$ cat src/rtl/memory_access_unit_pkg.sv
// Shared encodings for the memory stage: Y86 icodes, stat codes and the
// access FSM states.
package memory_access_unit_pkg;

  localparam logic [3:0] I_HALT   = 4'h0;
  localparam logic [3:0] I_NOP    = 4'h1;
  localparam logic [3:0] I_RRMOVQ = 4'h2;
  localparam logic [3:0] I_IRMOVQ = 4'h3;
  localparam logic [3:0] I_RMMOVQ = 4'h4;
  localparam logic [3:0] I_MRMOVQ = 4'h5;
  localparam logic [3:0] I_OPQ    = 4'h6;
  localparam logic [3:0] I_JXX    = 4'h7;
  localparam logic [3:0] I_CALL   = 4'h8;
  localparam logic [3:0] I_RET    = 4'h9;
  localparam logic [3:0] I_PUSHQ  = 4'hA;
  localparam logic [3:0] I_POPQ   = 4'hB;

  localparam logic [2:0] SAOK = 3'd1;
  localparam logic [2:0] SHLT = 3'd2;
  localparam logic [2:0] SADR = 3'd3;
  localparam logic [2:0] SINS = 3'd4;

  typedef enum logic [1:0] {
    MAU_IDLE = 2'b00,
    MAU_REQ  = 2'b01,
    MAU_WAIT = 2'b10,
    MAU_DONE = 2'b11
  } mau_state_e;

endpackage

$ cat src/rtl/dmem_addr_check.sv
// Decodes the icode into read/write intent, selects the access address and
// checks that the full 8-byte access fits inside data memory.
module dmem_addr_check
  import memory_access_unit_pkg::*;
#(
  parameter int unsigned MEM_BYTES = 4096
) (
  input  logic [3:0]  icode_i,
  input  logic [63:0] valE_i,
  input  logic [63:0] valA_i,
  output logic        rd_o,
  output logic        wr_o,
  output logic [63:0] addr_o,
  output logic        legal_o
);

  // Comparing against the last legal start address avoids computing addr+8,
  // which could wrap for addresses near 2^64.
  localparam logic [63:0] LAST_ADDR = 64'(MEM_BYTES - 8);

  always_comb begin
    rd_o   = 1'b0;
    wr_o   = 1'b0;
    addr_o = valE_i;
    case (icode_i)
      I_MRMOVQ: rd_o = 1'b1;
      I_POPQ, I_RET: begin
        rd_o   = 1'b1;
        addr_o = valA_i;
      end
      I_RMMOVQ, I_PUSHQ, I_CALL: wr_o = 1'b1;
      default: ;
    endcase
    legal_o = (addr_o <= LAST_ADDR);
  end

endmodule

$ cat src/rtl/memory_access_unit.sv
// Memory stage: one 8-byte access per instruction over a req/gnt/rvalid bus,
// stalling the pipeline until the access completes, errors or times out.
module memory_access_unit
  import memory_access_unit_pkg::*;
#(
  parameter int unsigned MEM_BYTES = 4096,
  parameter int unsigned TIMEOUT   = 16
) (
  input  logic        clk_i,
  input  logic        rst_n_i,
  input  logic [2:0]  M_stat_i,
  input  logic [3:0]  M_icode_i,
  input  logic [63:0] M_valE_i,
  input  logic [63:0] M_valA_i,
  output logic        dmem_req_o,
  output logic        dmem_we_o,
  output logic [63:0] dmem_addr_o,
  output logic [63:0] dmem_wdata_o,
  input  logic        dmem_gnt_i,
  input  logic        dmem_rvalid_i,
  input  logic [63:0] dmem_rdata_i,
  input  logic        dmem_err_i,
  output logic [63:0] m_valM_o,
  output logic [2:0]  m_stat_o,
  output logic        m_stall_o
);

  localparam int CNT_W = ($clog2(TIMEOUT + 1) > 5) ? $clog2(TIMEOUT + 1) : 5;
  localparam logic [CNT_W-1:0] CNT_LAST = CNT_W'(TIMEOUT - 1);

  mau_state_e       state_q, state_d;
  logic [63:0]      addr_q, addr_d;
  logic             we_q, we_d;
  logic [63:0]      wdata_q, wdata_d;
  logic [63:0]      valM_q, valM_d;
  logic             err_q, err_d;
  logic [CNT_W-1:0] cnt_q, cnt_d;

  logic        acc_rd, acc_wr, acc_legal, need, timeout;
  logic [63:0] acc_addr;

  dmem_addr_check #(
    .MEM_BYTES (MEM_BYTES)
  ) u_addr_check (
    .icode_i (M_icode_i),
    .valE_i  (M_valE_i),
    .valA_i  (M_valA_i),
    .rd_o    (acc_rd),
    .wr_o    (acc_wr),
    .addr_o  (acc_addr),
    .legal_o (acc_legal)
  );

  assign need    = (acc_rd || acc_wr) && (M_stat_i == SAOK);
  assign timeout = (cnt_q == CNT_LAST);

  always_ff @(posedge clk_i or negedge rst_n_i) begin
    if (!rst_n_i) begin
      state_q <= MAU_IDLE;
      addr_q  <= '0;
      we_q    <= 1'b0;
      wdata_q <= '0;
      valM_q  <= '0;
      err_q   <= 1'b0;
      cnt_q   <= '0;
    end else begin
      state_q <= state_d;
      addr_q  <= addr_d;
      we_q    <= we_d;
      wdata_q <= wdata_d;
      valM_q  <= valM_d;
      err_q   <= err_d;
      cnt_q   <= cnt_d;
    end
  end

  always_comb begin
    state_d = state_q;
    addr_d  = addr_q;
    we_d    = we_q;
    wdata_d = wdata_q;
    valM_d  = valM_q;
    err_d   = err_q;
    cnt_d   = cnt_q;
    case (state_q)
      MAU_IDLE: begin
        if (need) begin
          cnt_d  = '0;
          valM_d = '0;
          if (acc_legal) begin
            addr_d  = acc_addr;
            we_d    = acc_wr;
            wdata_d = M_valA_i;
            err_d   = 1'b0;
            state_d = MAU_REQ;
          end else begin
            err_d   = 1'b1;
            state_d = MAU_DONE;
          end
        end
      end
      MAU_REQ: begin
        cnt_d = cnt_q + 1'b1;
        if (timeout) begin
          err_d   = 1'b1;
          state_d = MAU_DONE;
        end else if (dmem_gnt_i) begin
          state_d = MAU_WAIT;
        end
      end
      MAU_WAIT: begin
        cnt_d = cnt_q + 1'b1;
        // A response in the final budgeted cycle still counts as success.
        if (dmem_rvalid_i) begin
          valM_d  = we_q ? 64'd0 : dmem_rdata_i;
          err_d   = dmem_err_i;
          state_d = MAU_DONE;
        end else if (timeout) begin
          err_d   = 1'b1;
          state_d = MAU_DONE;
        end
      end
      default: state_d = MAU_IDLE;
    endcase
  end

  // Stall is gated by reset so the pipeline is released while reset is held.
  always_comb begin
    dmem_req_o   = (state_q == MAU_REQ);
    dmem_we_o    = we_q;
    dmem_addr_o  = addr_q;
    dmem_wdata_o = wdata_q;
    m_stall_o    = rst_n_i && (((state_q == MAU_IDLE) && need) ||
                               (state_q == MAU_REQ) || (state_q == MAU_WAIT));
    m_valM_o     = (state_q == MAU_DONE) ? valM_q : 64'd0;
    m_stat_o     = ((state_q == MAU_DONE) && err_q) ? SADR : M_stat_i;
  end

endmodule
$ cat config.mk
export PLATFORM = asap7
export DESIGN_NAME = memory_access_unit
export DESIGN_NICKNAME = d
export VERILOG_FILES = /design/src/rtl/memory_access_unit_pkg.sv /design/src/rtl/dmem_addr_check.sv /design/src/rtl/memory_access_unit.sv
export SDC_FILE = /design/constraint.sdc
export NUM_CORES = 1
export LEC_CHECK = 0
export BUFFER_PORTS_ARGS = -buffer_cell BUFx3_ASAP7_75t_R
export CORE_ASPECT_RATIO = 0.75
export CORE_MARGIN = 0.5
export CORE_UTILIZATION = 45
export CORNER = BC
export CTS_BUF_LIST = BUFx4_ASAP7_75t_R BUFx8_ASAP7_75t_R
export DETAILED_ROUTE_END_ITERATION = 12
export PLACE_DENSITY = 0.83
export SYNTH_ARGS = -nofsm -noshare
export SYNTH_HDL_FRONTEND = slang
export SYNTH_SLANG_ARGS = --single-unit
$ cat constraint.sdc
# times in ps, capacitances in fF
create_clock -name clk_i -period 580 [get_ports clk_i]
set_input_delay 116 -clock clk_i [delete_from_list [all_inputs] [get_ports clk_i]]
set_output_delay 116 -clock clk_i [all_outputs]
set_load 1 [all_outputs]
Word-level counts from Yosys, hierarchy flattened
Cells that the tools add are included.

word-level totals
  latch bits = 0
  bits in registers = 201
  memory bits (read-only) = 0
  word-level logic and storage cells = 67
  input port bits = 204
  memories = 0
  output and inout port bits = 198
  RAM bits = 0

cells by class
  $mul = 0
  bitwise operators = 0
  magnitude comparators = 1
  add/sub/neg operators = 1
  mux-type cells = 23
  reduce and logical (&&, ||, !) cells = 20
  equal/unequal tests = 15
  divide/modulo/power cells = 0
  shift operators = 0

operators by type and width
  cell                    count
  $mux W64                5
  $pmux W64 S2            1
  $le A64 B12 Y1 const B  1
  $eq A4 B4 Y1 const B    4
  $mux W2                 6
  $pmux W5 S2             1
  $reduce_and A3 Y1       3
  $eq A4 B3 Y1 const B    2
  $mux W1                 6
  $pmux W2 S3             1
  $reduce_or A3 Y1        2
  $add A5 B1 Y5 const B   1
  $eq A5 B4 Y1 const B    1
  $mux W5                 1
  $eq A2 B2 Y1 const B    2
  $logic_and A1 B1 Y1     4
  $ne A2 B2 Y1 const B    2
  $reduce_and A2 Y1       2
  $reduce_bool A2 Y1      2
  $reduce_or A2 Y1        2
  $eq A3 B1 Y1 const B    1
  $logic_or A1 B1 Y1      3
  $mux W3                 1
  $ne A3 B1 Y1 const B    1
  other kinds (5)         5

Depth between registers and ports, before layout
Gate-level depths: netlist (run 1).

  depth in word-level cells = 9
  depth in mapped cells = 11
  gate-level depth less buffers = 7

Cells and area by module
From an unflattened synthesis (run 1), not the netlist that was laid out.

second synthesis, totals
  cell total of the unflattened synthesis = 1,201
  area total of the unflattened synthesis = 161.998 um2

modules (own cells, without submodules)
  module              cells an instance  seq. area each (um2)  area an instance (um2)  times used
  memory_access_unit  978                76.195                141.339                 1
  dmem_addr_check     223                0.000                 20.660                  1

Worst setup path before layout (run 1)
No wires, ideal clock.

  kind = input to register
  from = in M_icode_i[3]
  to = reg we_q, in the netlist dmem_we_o
  library setup time = 14.7 ps
  data arrival time = 351.8 ps
  path buffers = 4
  data required time = 565.3 ps
  cell stages on the path = 11
  slack = 213.6 ps
  path through = BUFx6f INVx3 BUFx3 OR5x1 AO222x2 OR5x1 OR5x1 BUFx6f BUFx12f NAND2x1 OA21x2

on the way
  cells in the longest elaborated chain, start to end = 6
  elaborated cells on any way between the ends = 16
  those cells by class = 1 x order compare; 6 x eq/ne; 3 x mux; 6 x reduce/logical

RTL lines
  element                                                 RTL line                  RTL
  start: declaration                                      memory_access_unit.sv:12  input logic [3:0] M_icode_i,
  branches (longest 6 deep; another with $le A64 B12 Y1)  -
  end signal: assignment                                  memory_access_unit.sv:69  we_q <= we_d;
  end: declaration                                        memory_access_unit.sv:33  logic we_q, we_d;

Several ways; the timed one is not identified.
A chain may end at the register's enable or synchronous reset.

Final worst setup path (run 1)
  from = in M_icode_i[2]
  to = reg wdata_q[35], in the netlist dmem_wdata_o[35]

on the way
  cells in the longest elaborated chain, start to end = 6
  elaborated cells on any way between the ends = 16
  those cells by class = 1 x order compare; 6 x eq/ne; 3 x mux; 6 x reduce/logical

RTL lines
  element                                                 RTL line                  RTL
  branches (longest 5 deep; another with $le A64 B12 Y1)  -
  $reduce_and A3 Y1 (no line) *                           -
  end signal: assignment                                  memory_access_unit.sv:70  wdata_q <= wdata_d;
  end: declaration                                        memory_access_unit.sv:34  logic [63:0] wdata_q, wdata_d;

Every way passes the cells marked *.

==> summary.md, run 1 <==
| Metric | Value |
|---|---|
| Clock transition at path regs | `12 ps` |
| Setup tns final | `0 ps` |
| # resized after CTS | `0` |
| CORE AREA | `328 um^2` |
| Rows | `58` |
| Worst path slowest cell | `AND3x1` |
| Final setup fails | `0` |
| Drt first pass iters | `4` |
| Crit-path max FO | `56` |
| Fmax | `2240 MHz` |
| Setup Fix Bufs, Post-CTS | `0` |
| First-pass GRT wire length | `just under 6000 um` |
| Critical Path RT | `about 640 ps` |
| Hold slack | `45.6 ps` |
| Fin crit share | `just under 80%` |
| Largest family of logic cells by synthesized area | `simple AND/OR/NAND/NOR gates` |
| Yosys warning count | `1` |
| Mean Syn Cell Area | `0.139 um^2` |
| Clock Latency Late Sink | `~71 ps` |
| Share of cells above drive strength 1 | `40.1%` |
| Final Hold Viols | `0` |
| CTS root buf | `BUFx4` |
| Power per Cell Area | `about 5500 mW/mm^2` |
| Worst-path cell chain | `BUFx3, INVx2, AND3x1, AND5x1, OA222x2, OR4x1, OR3x2, BUFx6f, OA21x2` |
| Adder-Cell Fraction of Synth Area | `0%` |
| Post-synth top flop | `DFFASRHQNx1` |
| Global-route usage over all layers | `12.3%` |
| Die Span Y | `16.8 um` |
| R2R setup slack | `274 ps` |
| Worst-Margin Slew | `207 ps` |
| Vias | `around 12,000` |
| Initial Util | `45.4%` |
| TritonCTS clock tree | `built` |
| MaxCap Viol Count | `0` |
| CP max stage delay | `69 ps` |
| Worst rel slew slack | `35.4%` |
| RePlAce Congestion | `0.593` |
| Post-Syn Area | `149 um^2` |
| Most area-hungry cell type in the Yosys netlist | `DFFASRHQNx1` |
| Antenna-violating nets left | `0` |
| Number of global-route vias before repair | `11,200` |
| Critical path class | `in2reg` |
| Largest net degree at the start of global routing | `82` |
| Top cells by area, synth | `DFFASRHQNx1 51%, OA21x2 6.4%, INVx1 6.0%` |
| WL/cell | `2.15 um` |
| CTS Sinks | `201` |
| Area fraction in compound gates after synthesis | `15.2%` |
| Vias/cell | `6.74` |
| Post-synthesis xor/xnor area fraction | `0.108%` |
| Clock buffer depth | `3` |
| Total grt overflow | `0` |
| Yosys top cell area share | `51.2%` |
| Peak VDD IR | `roughly 2300 uV` |
| Chip width | `22.0 um` |
| Buf/Inv on CP | `3` |
| Number of diodes | `0` |
| Post-Synthesis Cells | `1,070` |
| Post-synthesis sequential area ratio | `51.2%` |
| IO Count | `between 400 and 500` |
| Crit. End Element | `flop` |
| Yosys cell types | `32` |
| Area Growth Syn to Fin | `32.4%` |
| Worst clock skew | `3.57 ps` |
| Yosys reg bits | `201` |
| Die ar. | `~370 um^2` |
| RSZ-0062 raised after global routing | `false` |
| DP HPWL | `2920 um` |
| PortBufs | `401` |
| Final WL | `around 3800 um` |
| Post-layout net count | `1,845` |
| Hold Crit Class | `reg2reg` |
| Fraction of registers with async set/reset | `100%` |
| First DRT Iteration DRCs | `roughly 310` |
| Fin crit period | `446 ps` |
| Top Family by Delay on Critical Path | `simple AND/OR/NAND/NOR gates` |
| Total CTS buffers | `24` |
| Element type at the critical path start | `input pin` |
| Status | `finished, final reports clean` |
| DRC Markers | `0` |
| Inst Count DP | `1,731` |
| Top-count cell post-synth | `INVx1` |
| Leak Pwr | `120 nW` |
| # hold bufs at CTS | `0` |
| Filler-free cell count of the finished design | `between 1,500 and 2,000` |
| Post-synthesis simple-gate area fraction | `23.2%` |
| Commonest cells post-synth | `203 x INVx1, 201 x DFFASRHQNx1, 94 x OA21x2` |
| Arr. time, crit path | `between 500 and 600 ps` |
| H-tree levels | `1` |
| Max-slew violation count | `0` |
==> power by group <==
| group | switching (mW) | total (mW) | internal (mW) |
|---|---|---|---|
| Combinational | 0.154 | 0.253 | 0.0990 |
| Sequential | 0.0148 | 0.386 | 0.371 |
| Clock | 0.187 | 0.441 | 0.254 |
| Total | 0.356 | 1.08 | 0.724 |
==> sequential cells by signal, summed over array words and instances, names as in the netlist <==
register,count
state_q,2
cnt_q,5
valM_q,64
dmem_addr_o,64
dmem_wdata_o,64
err_q,1
dmem_we_o,1
==> final timing paths <==
kind | startpoint | endpoint | depth (start not counted)
min in group asynchronous | rst_n_i | valM_q[11] | 1
max in group asynchronous | rst_n_i | valM_q[4] | 2
hold reg to reg | cnt_q[4] | cnt_q[4] | 1
setup reg to reg | state_q[0] | dmem_wdata_o[40] | 6
setup / recovery | M_icode_i[2] | dmem_wdata_o[35] | 9
hold / removal | cnt_q[4] | cnt_q[4] | 1
==> stage by stage <==
step / utilization (%) / total power [mW] / area, um^2 / setup WS, ps
after detailed placement: 58.2 / 0.645 / 191 / 93.9
final: 60.1 / 1.08 / 197 / 134
after global routing: 60.1 / 1.11 / 197 / 137
after floorplan: - / 0.575 / 158 / 214
after CTS: 60.1 / 1.08 / 197 / 158
after global placement: 58.2 / 0.643 / 191 / 102
==> layout by cell type, fill, tap and decap left out <==
cell type,count
BUFx3,406
INVx1,203
DFFASRHQNx1,201
TIEHIx1,201
OA21x2,94
AO21x1,86
NAND2x1,81
NOR2x1,72
AND2x2,71
AND3x1,69
BUFx8,27
OR2x2,23
OR5x1,21
OR4x1,21
OR3x1,14
AO31x2,12
BUFx4,11
AO22x1,6
AND4x1,5
BUFx6f,5
INVx2,4
AOI21x1,3
OAI21x1,3
AND5x1,3
INVx4,3
AO222x2,2
AO221x1,2
OA211x2,2
INVx3,1
OA222x2,1
OR5x2,1
XOR2x2,1
AO32x1,1
OR3x2,1
==> logic make-up after synthesis <==
| family | count (synthesis) |
|---|---|
| buf+inv | 273 |
| other cells | 1 |
| compound gates | 212 |
| xor+xnor | 1 |
| simple gates | 382 |
| flops | 201 |
==> final cells by class <==
| type | count | area (um^2) |
|---|---|---|
| inverters | 206 | 9.10 |
| tie cells | 201 | 8.79 |
| multi-input cells | 595 | 57.3 |
| repair buffers | 412 | 36.3 |
| clock inverters | 5 | 0.350 |
| clock buffers | 37 | 5.74 |
| fillers | 1678 | 131 |
| flip-flops and latches | 201 | 76.2 |
| well taps | 116 | 3.38 |
==> worst register-to-register path: cells and delay by family (launching register included) <==
kind	cells	stage delay, ps
AO/OA/AOI/OAI	1	17
buffers and inverters	1	42
flip-flops	1	66
AND/OR/NAND/NOR	4	165
==> metal layers <==
metal / vias up / wire length, um / GRT usage [%]
M7: - / 5 / 0
M2: 6225 / 1300 / 29.1
M4: 330 / 467 / 3.46
M6: 2 / 0 / 0
M1: 4349 / - / -
M5: 2 / 351 / 6.20
M3: 1044 / 1680 / 22.7
(Power assumes the default switching activity.)
==> inputs of run 2 (changes only) <==
==> constraint.sdc (replaced) <==
# times in ps, capacitances in fF
create_clock -name clk_i -period 430 [get_ports clk_i]
set_input_delay 86 -clock clk_i [delete_from_list [all_inputs] [get_ports clk_i]]
set_output_delay 86 -clock clk_i [all_outputs]
set_load 1 [all_outputs]
==> run 2 against run 1 <==
Compared with the run above:
- register-to-register slack got worse by 140 ps
- largest cell class unchanged
- hold slack got worse by 24 ps
- non-clock buffer count increased by 14
- die area unchanged
- wire length about the same
- highest routed layer is now M5
==> summary.md, run 2 (synthesized netlist as in run 1, its figures left out) <==
| Metric | Value |
|---|---|
| Clock buffer depth | `3` |
| Critical Path RT | `344 ps` |
| P_sw | `0.491 mW` |
| Global route hottest layer | `M2` |
| Leak Pwr | `around 120 nW` |
| Fin util | `60.6%` |
| Cells on worst reg2reg path | `6` |
| Total CTS buffers | `24` |
| Final WL | `3820 um` |
| Sw frac | `33.4%` |
| Drt first pass iters | `4` |
| DP HPWL | `2950 um` |
| Antenna-violating nets left | `0` |
| Number of diodes | `0` |
| First-pass GRT wire length | `a little under 6000 um` |
| Die ar. | `approximately 370 um^2` |
| Global-route usage over all layers | `12.3%` |
| Rows | `58` |
| RePlAce Congestion | `0.578` |
| DRC Markers | `0` |
| Vias | `12,000` |
| IO Count | `402` |
| Internal Power | `0.982 mW` |
| TritonCTS clock tree | `built` |
| Clock Latency Late Sink | `approximately 72 ps` |
| Global Route M4 Usage | `under 10%` |
| Power per Cell Area | `between 7000 and 8000 mW/mm^2` |
| Hold Crit Class | `in2async` |
| Arr. time, crit path | `roughly 290 ps` |
| Initial Util | `45.4%` |
| Fmax | `about 2700 MHz` |
| # resized after CTS | `0` |
| Fin crit share | `between 80% and 90%` |
| CORE AREA | `between 300 and 400 um^2` |
| CTS root buf | `BUFx4` |
| Setup tns final | `0 ps` |
| Setup Fix Bufs, Post-CTS | `0` |
| Largest net degree at the start of global routing | `70` |
| Crit-path max FO | `37` |
| Share of cells above drive strength 1 | `approximately two fifths` |
| Fin crit period | `375 ps` |
| Vias/cell | `6.72` |
| Most common cell after layout, fill and taps aside | `BUFx3` |
| Crit. End Element | `output port` |
| Worst clock skew | `5.23 ps` |
| Final Hold Viols | `0` |
| H-tree levels | `1` |
| Die Span Y | `16.8 um` |
| Sequential power share | `35.3%` |
| First DRT Iteration DRCs | `around 320` |
| Clock transition at path regs | `12 ps` |
| M2 Usage GRT | `29.2%` |
| Post-layout net count | `1,859` |
| CTS Sinks | `201` |
| Max-slew violation count | `0` |
| Fillers | `~1,700` |
| PortBufs | `around 400` |
| Final setup fails | `0` |
| Grt M3 use | `23.0%` |
| Peak VDD IR | `roughly 3300 uV` |
| Critical path class | `reg2out` |
| Chip width | `~22 um` |
| # hold bufs at CTS | `0` |
| RSZ-0062 raised after global routing | `false` |
| Clock network power share | `a little over 40%` |
| Number of global-route vias before repair | `approximately 11,000` |
| MaxCap Viol Count | `0` |
| Worst rel slew slack | `approximately 33%` |
| Status | `finished, final reports clean` |
| Comb pwr share | `a little under a quarter` |
| Element type at the critical path start | `flop` |
| WL/cell | `2.13 um` |
| Total grt overflow | `0` |
| Worst-Margin Slew | `214 ps` |
| Most frequent cells in the layout | `417 x BUFx3, 203 x INVx1, 201 x DFFASRHQNx1, 201 x TIEHIx1, 94 x OA21x2` |
| Area Growth Syn to Fin | `33.4%` |
[run 2: changes by cell type in the layout (fill, tap and decap cells not counted), sizes merged]
cell  previous run  this run
INV            211       214
BUF            449       462
[run 2: metal layers]
layer | wire length (um) | vias to the layer above | share of wire (%)
M4 | 466 | 320 | 12
M6 | 0 | 0 | 0
M5 | 315 | 0 | 8.3
M2 | 1330 | 6224 | 35
M7 | 0 | - | 0
M3 | 1700 | 1098 | 45
M1 | - | 4379 | -
[run 2: worst max-delay path, cell delays in order (launching register included)]
cell and delay [ps]:
DFFASRHQNx1 66, OR2x2 49, BUFx6f 29, NOR2x1 18
BUFx3 17
[run 2: layout make-up]
type	instances	area, um^2	share of cell area (%)
sequential	201	76.2	38.4
inverter	206	9.10	4.58
clock buffer	36	5.64	2.84
tie	201	8.79	4.43
tap	116	3.38	1.70
timing repair buffer	426	37.7	19.0
clock inverter	8	0.539	0.272
multi-input combinational	595	57.3	28.8
[run 2: metrics by stage]
step / hold WS, ps / cells / power [mW] / worst slack (ps) / instance area, um^2
global placement: 44.4 / 1745 / 0.879 / 42.7 / 193
detailed placement: 45.0 / 1745 / 0.882 / 39.0 / 193
CTS: 24.3 / 1789 / 1.48 / 70.6 / 199
global route: 18.4 / 1789 / 1.52 / 46.8 / 199
finish: 21.6 / 1789 / 1.47 / 55.5 / 199
floorplan: 42.4 / 1270 / 0.776 / 93.6 / 158
[run 2: path summary, 6_finish.rpt]
kind                               from               end  slack (ps)
max                          state_q[0]      m_valM_o[39]          55
min                             rst_n_i         valM_q[9]          22
max reg2reg                  state_q[0]  dmem_wdata_o[25]         136
min reg2reg                    cnt_q[4]          cnt_q[4]          45
max in group asynchronous       rst_n_i  dmem_wdata_o[20]         248
min in group clk_i         M_valA_i[30]  dmem_wdata_o[30]          27
[run 2: power by group through the flow]
stage               Sequential [mW]  Clock, mW  Combinational (mW)
finish                        0.520      0.599               0.354
global route                  0.521      0.629               0.368
CTS                           0.520      0.604               0.352
detailed placement            0.531          0               0.351
global placement              0.531          0               0.348
floorplan                     0.524          0               0.253
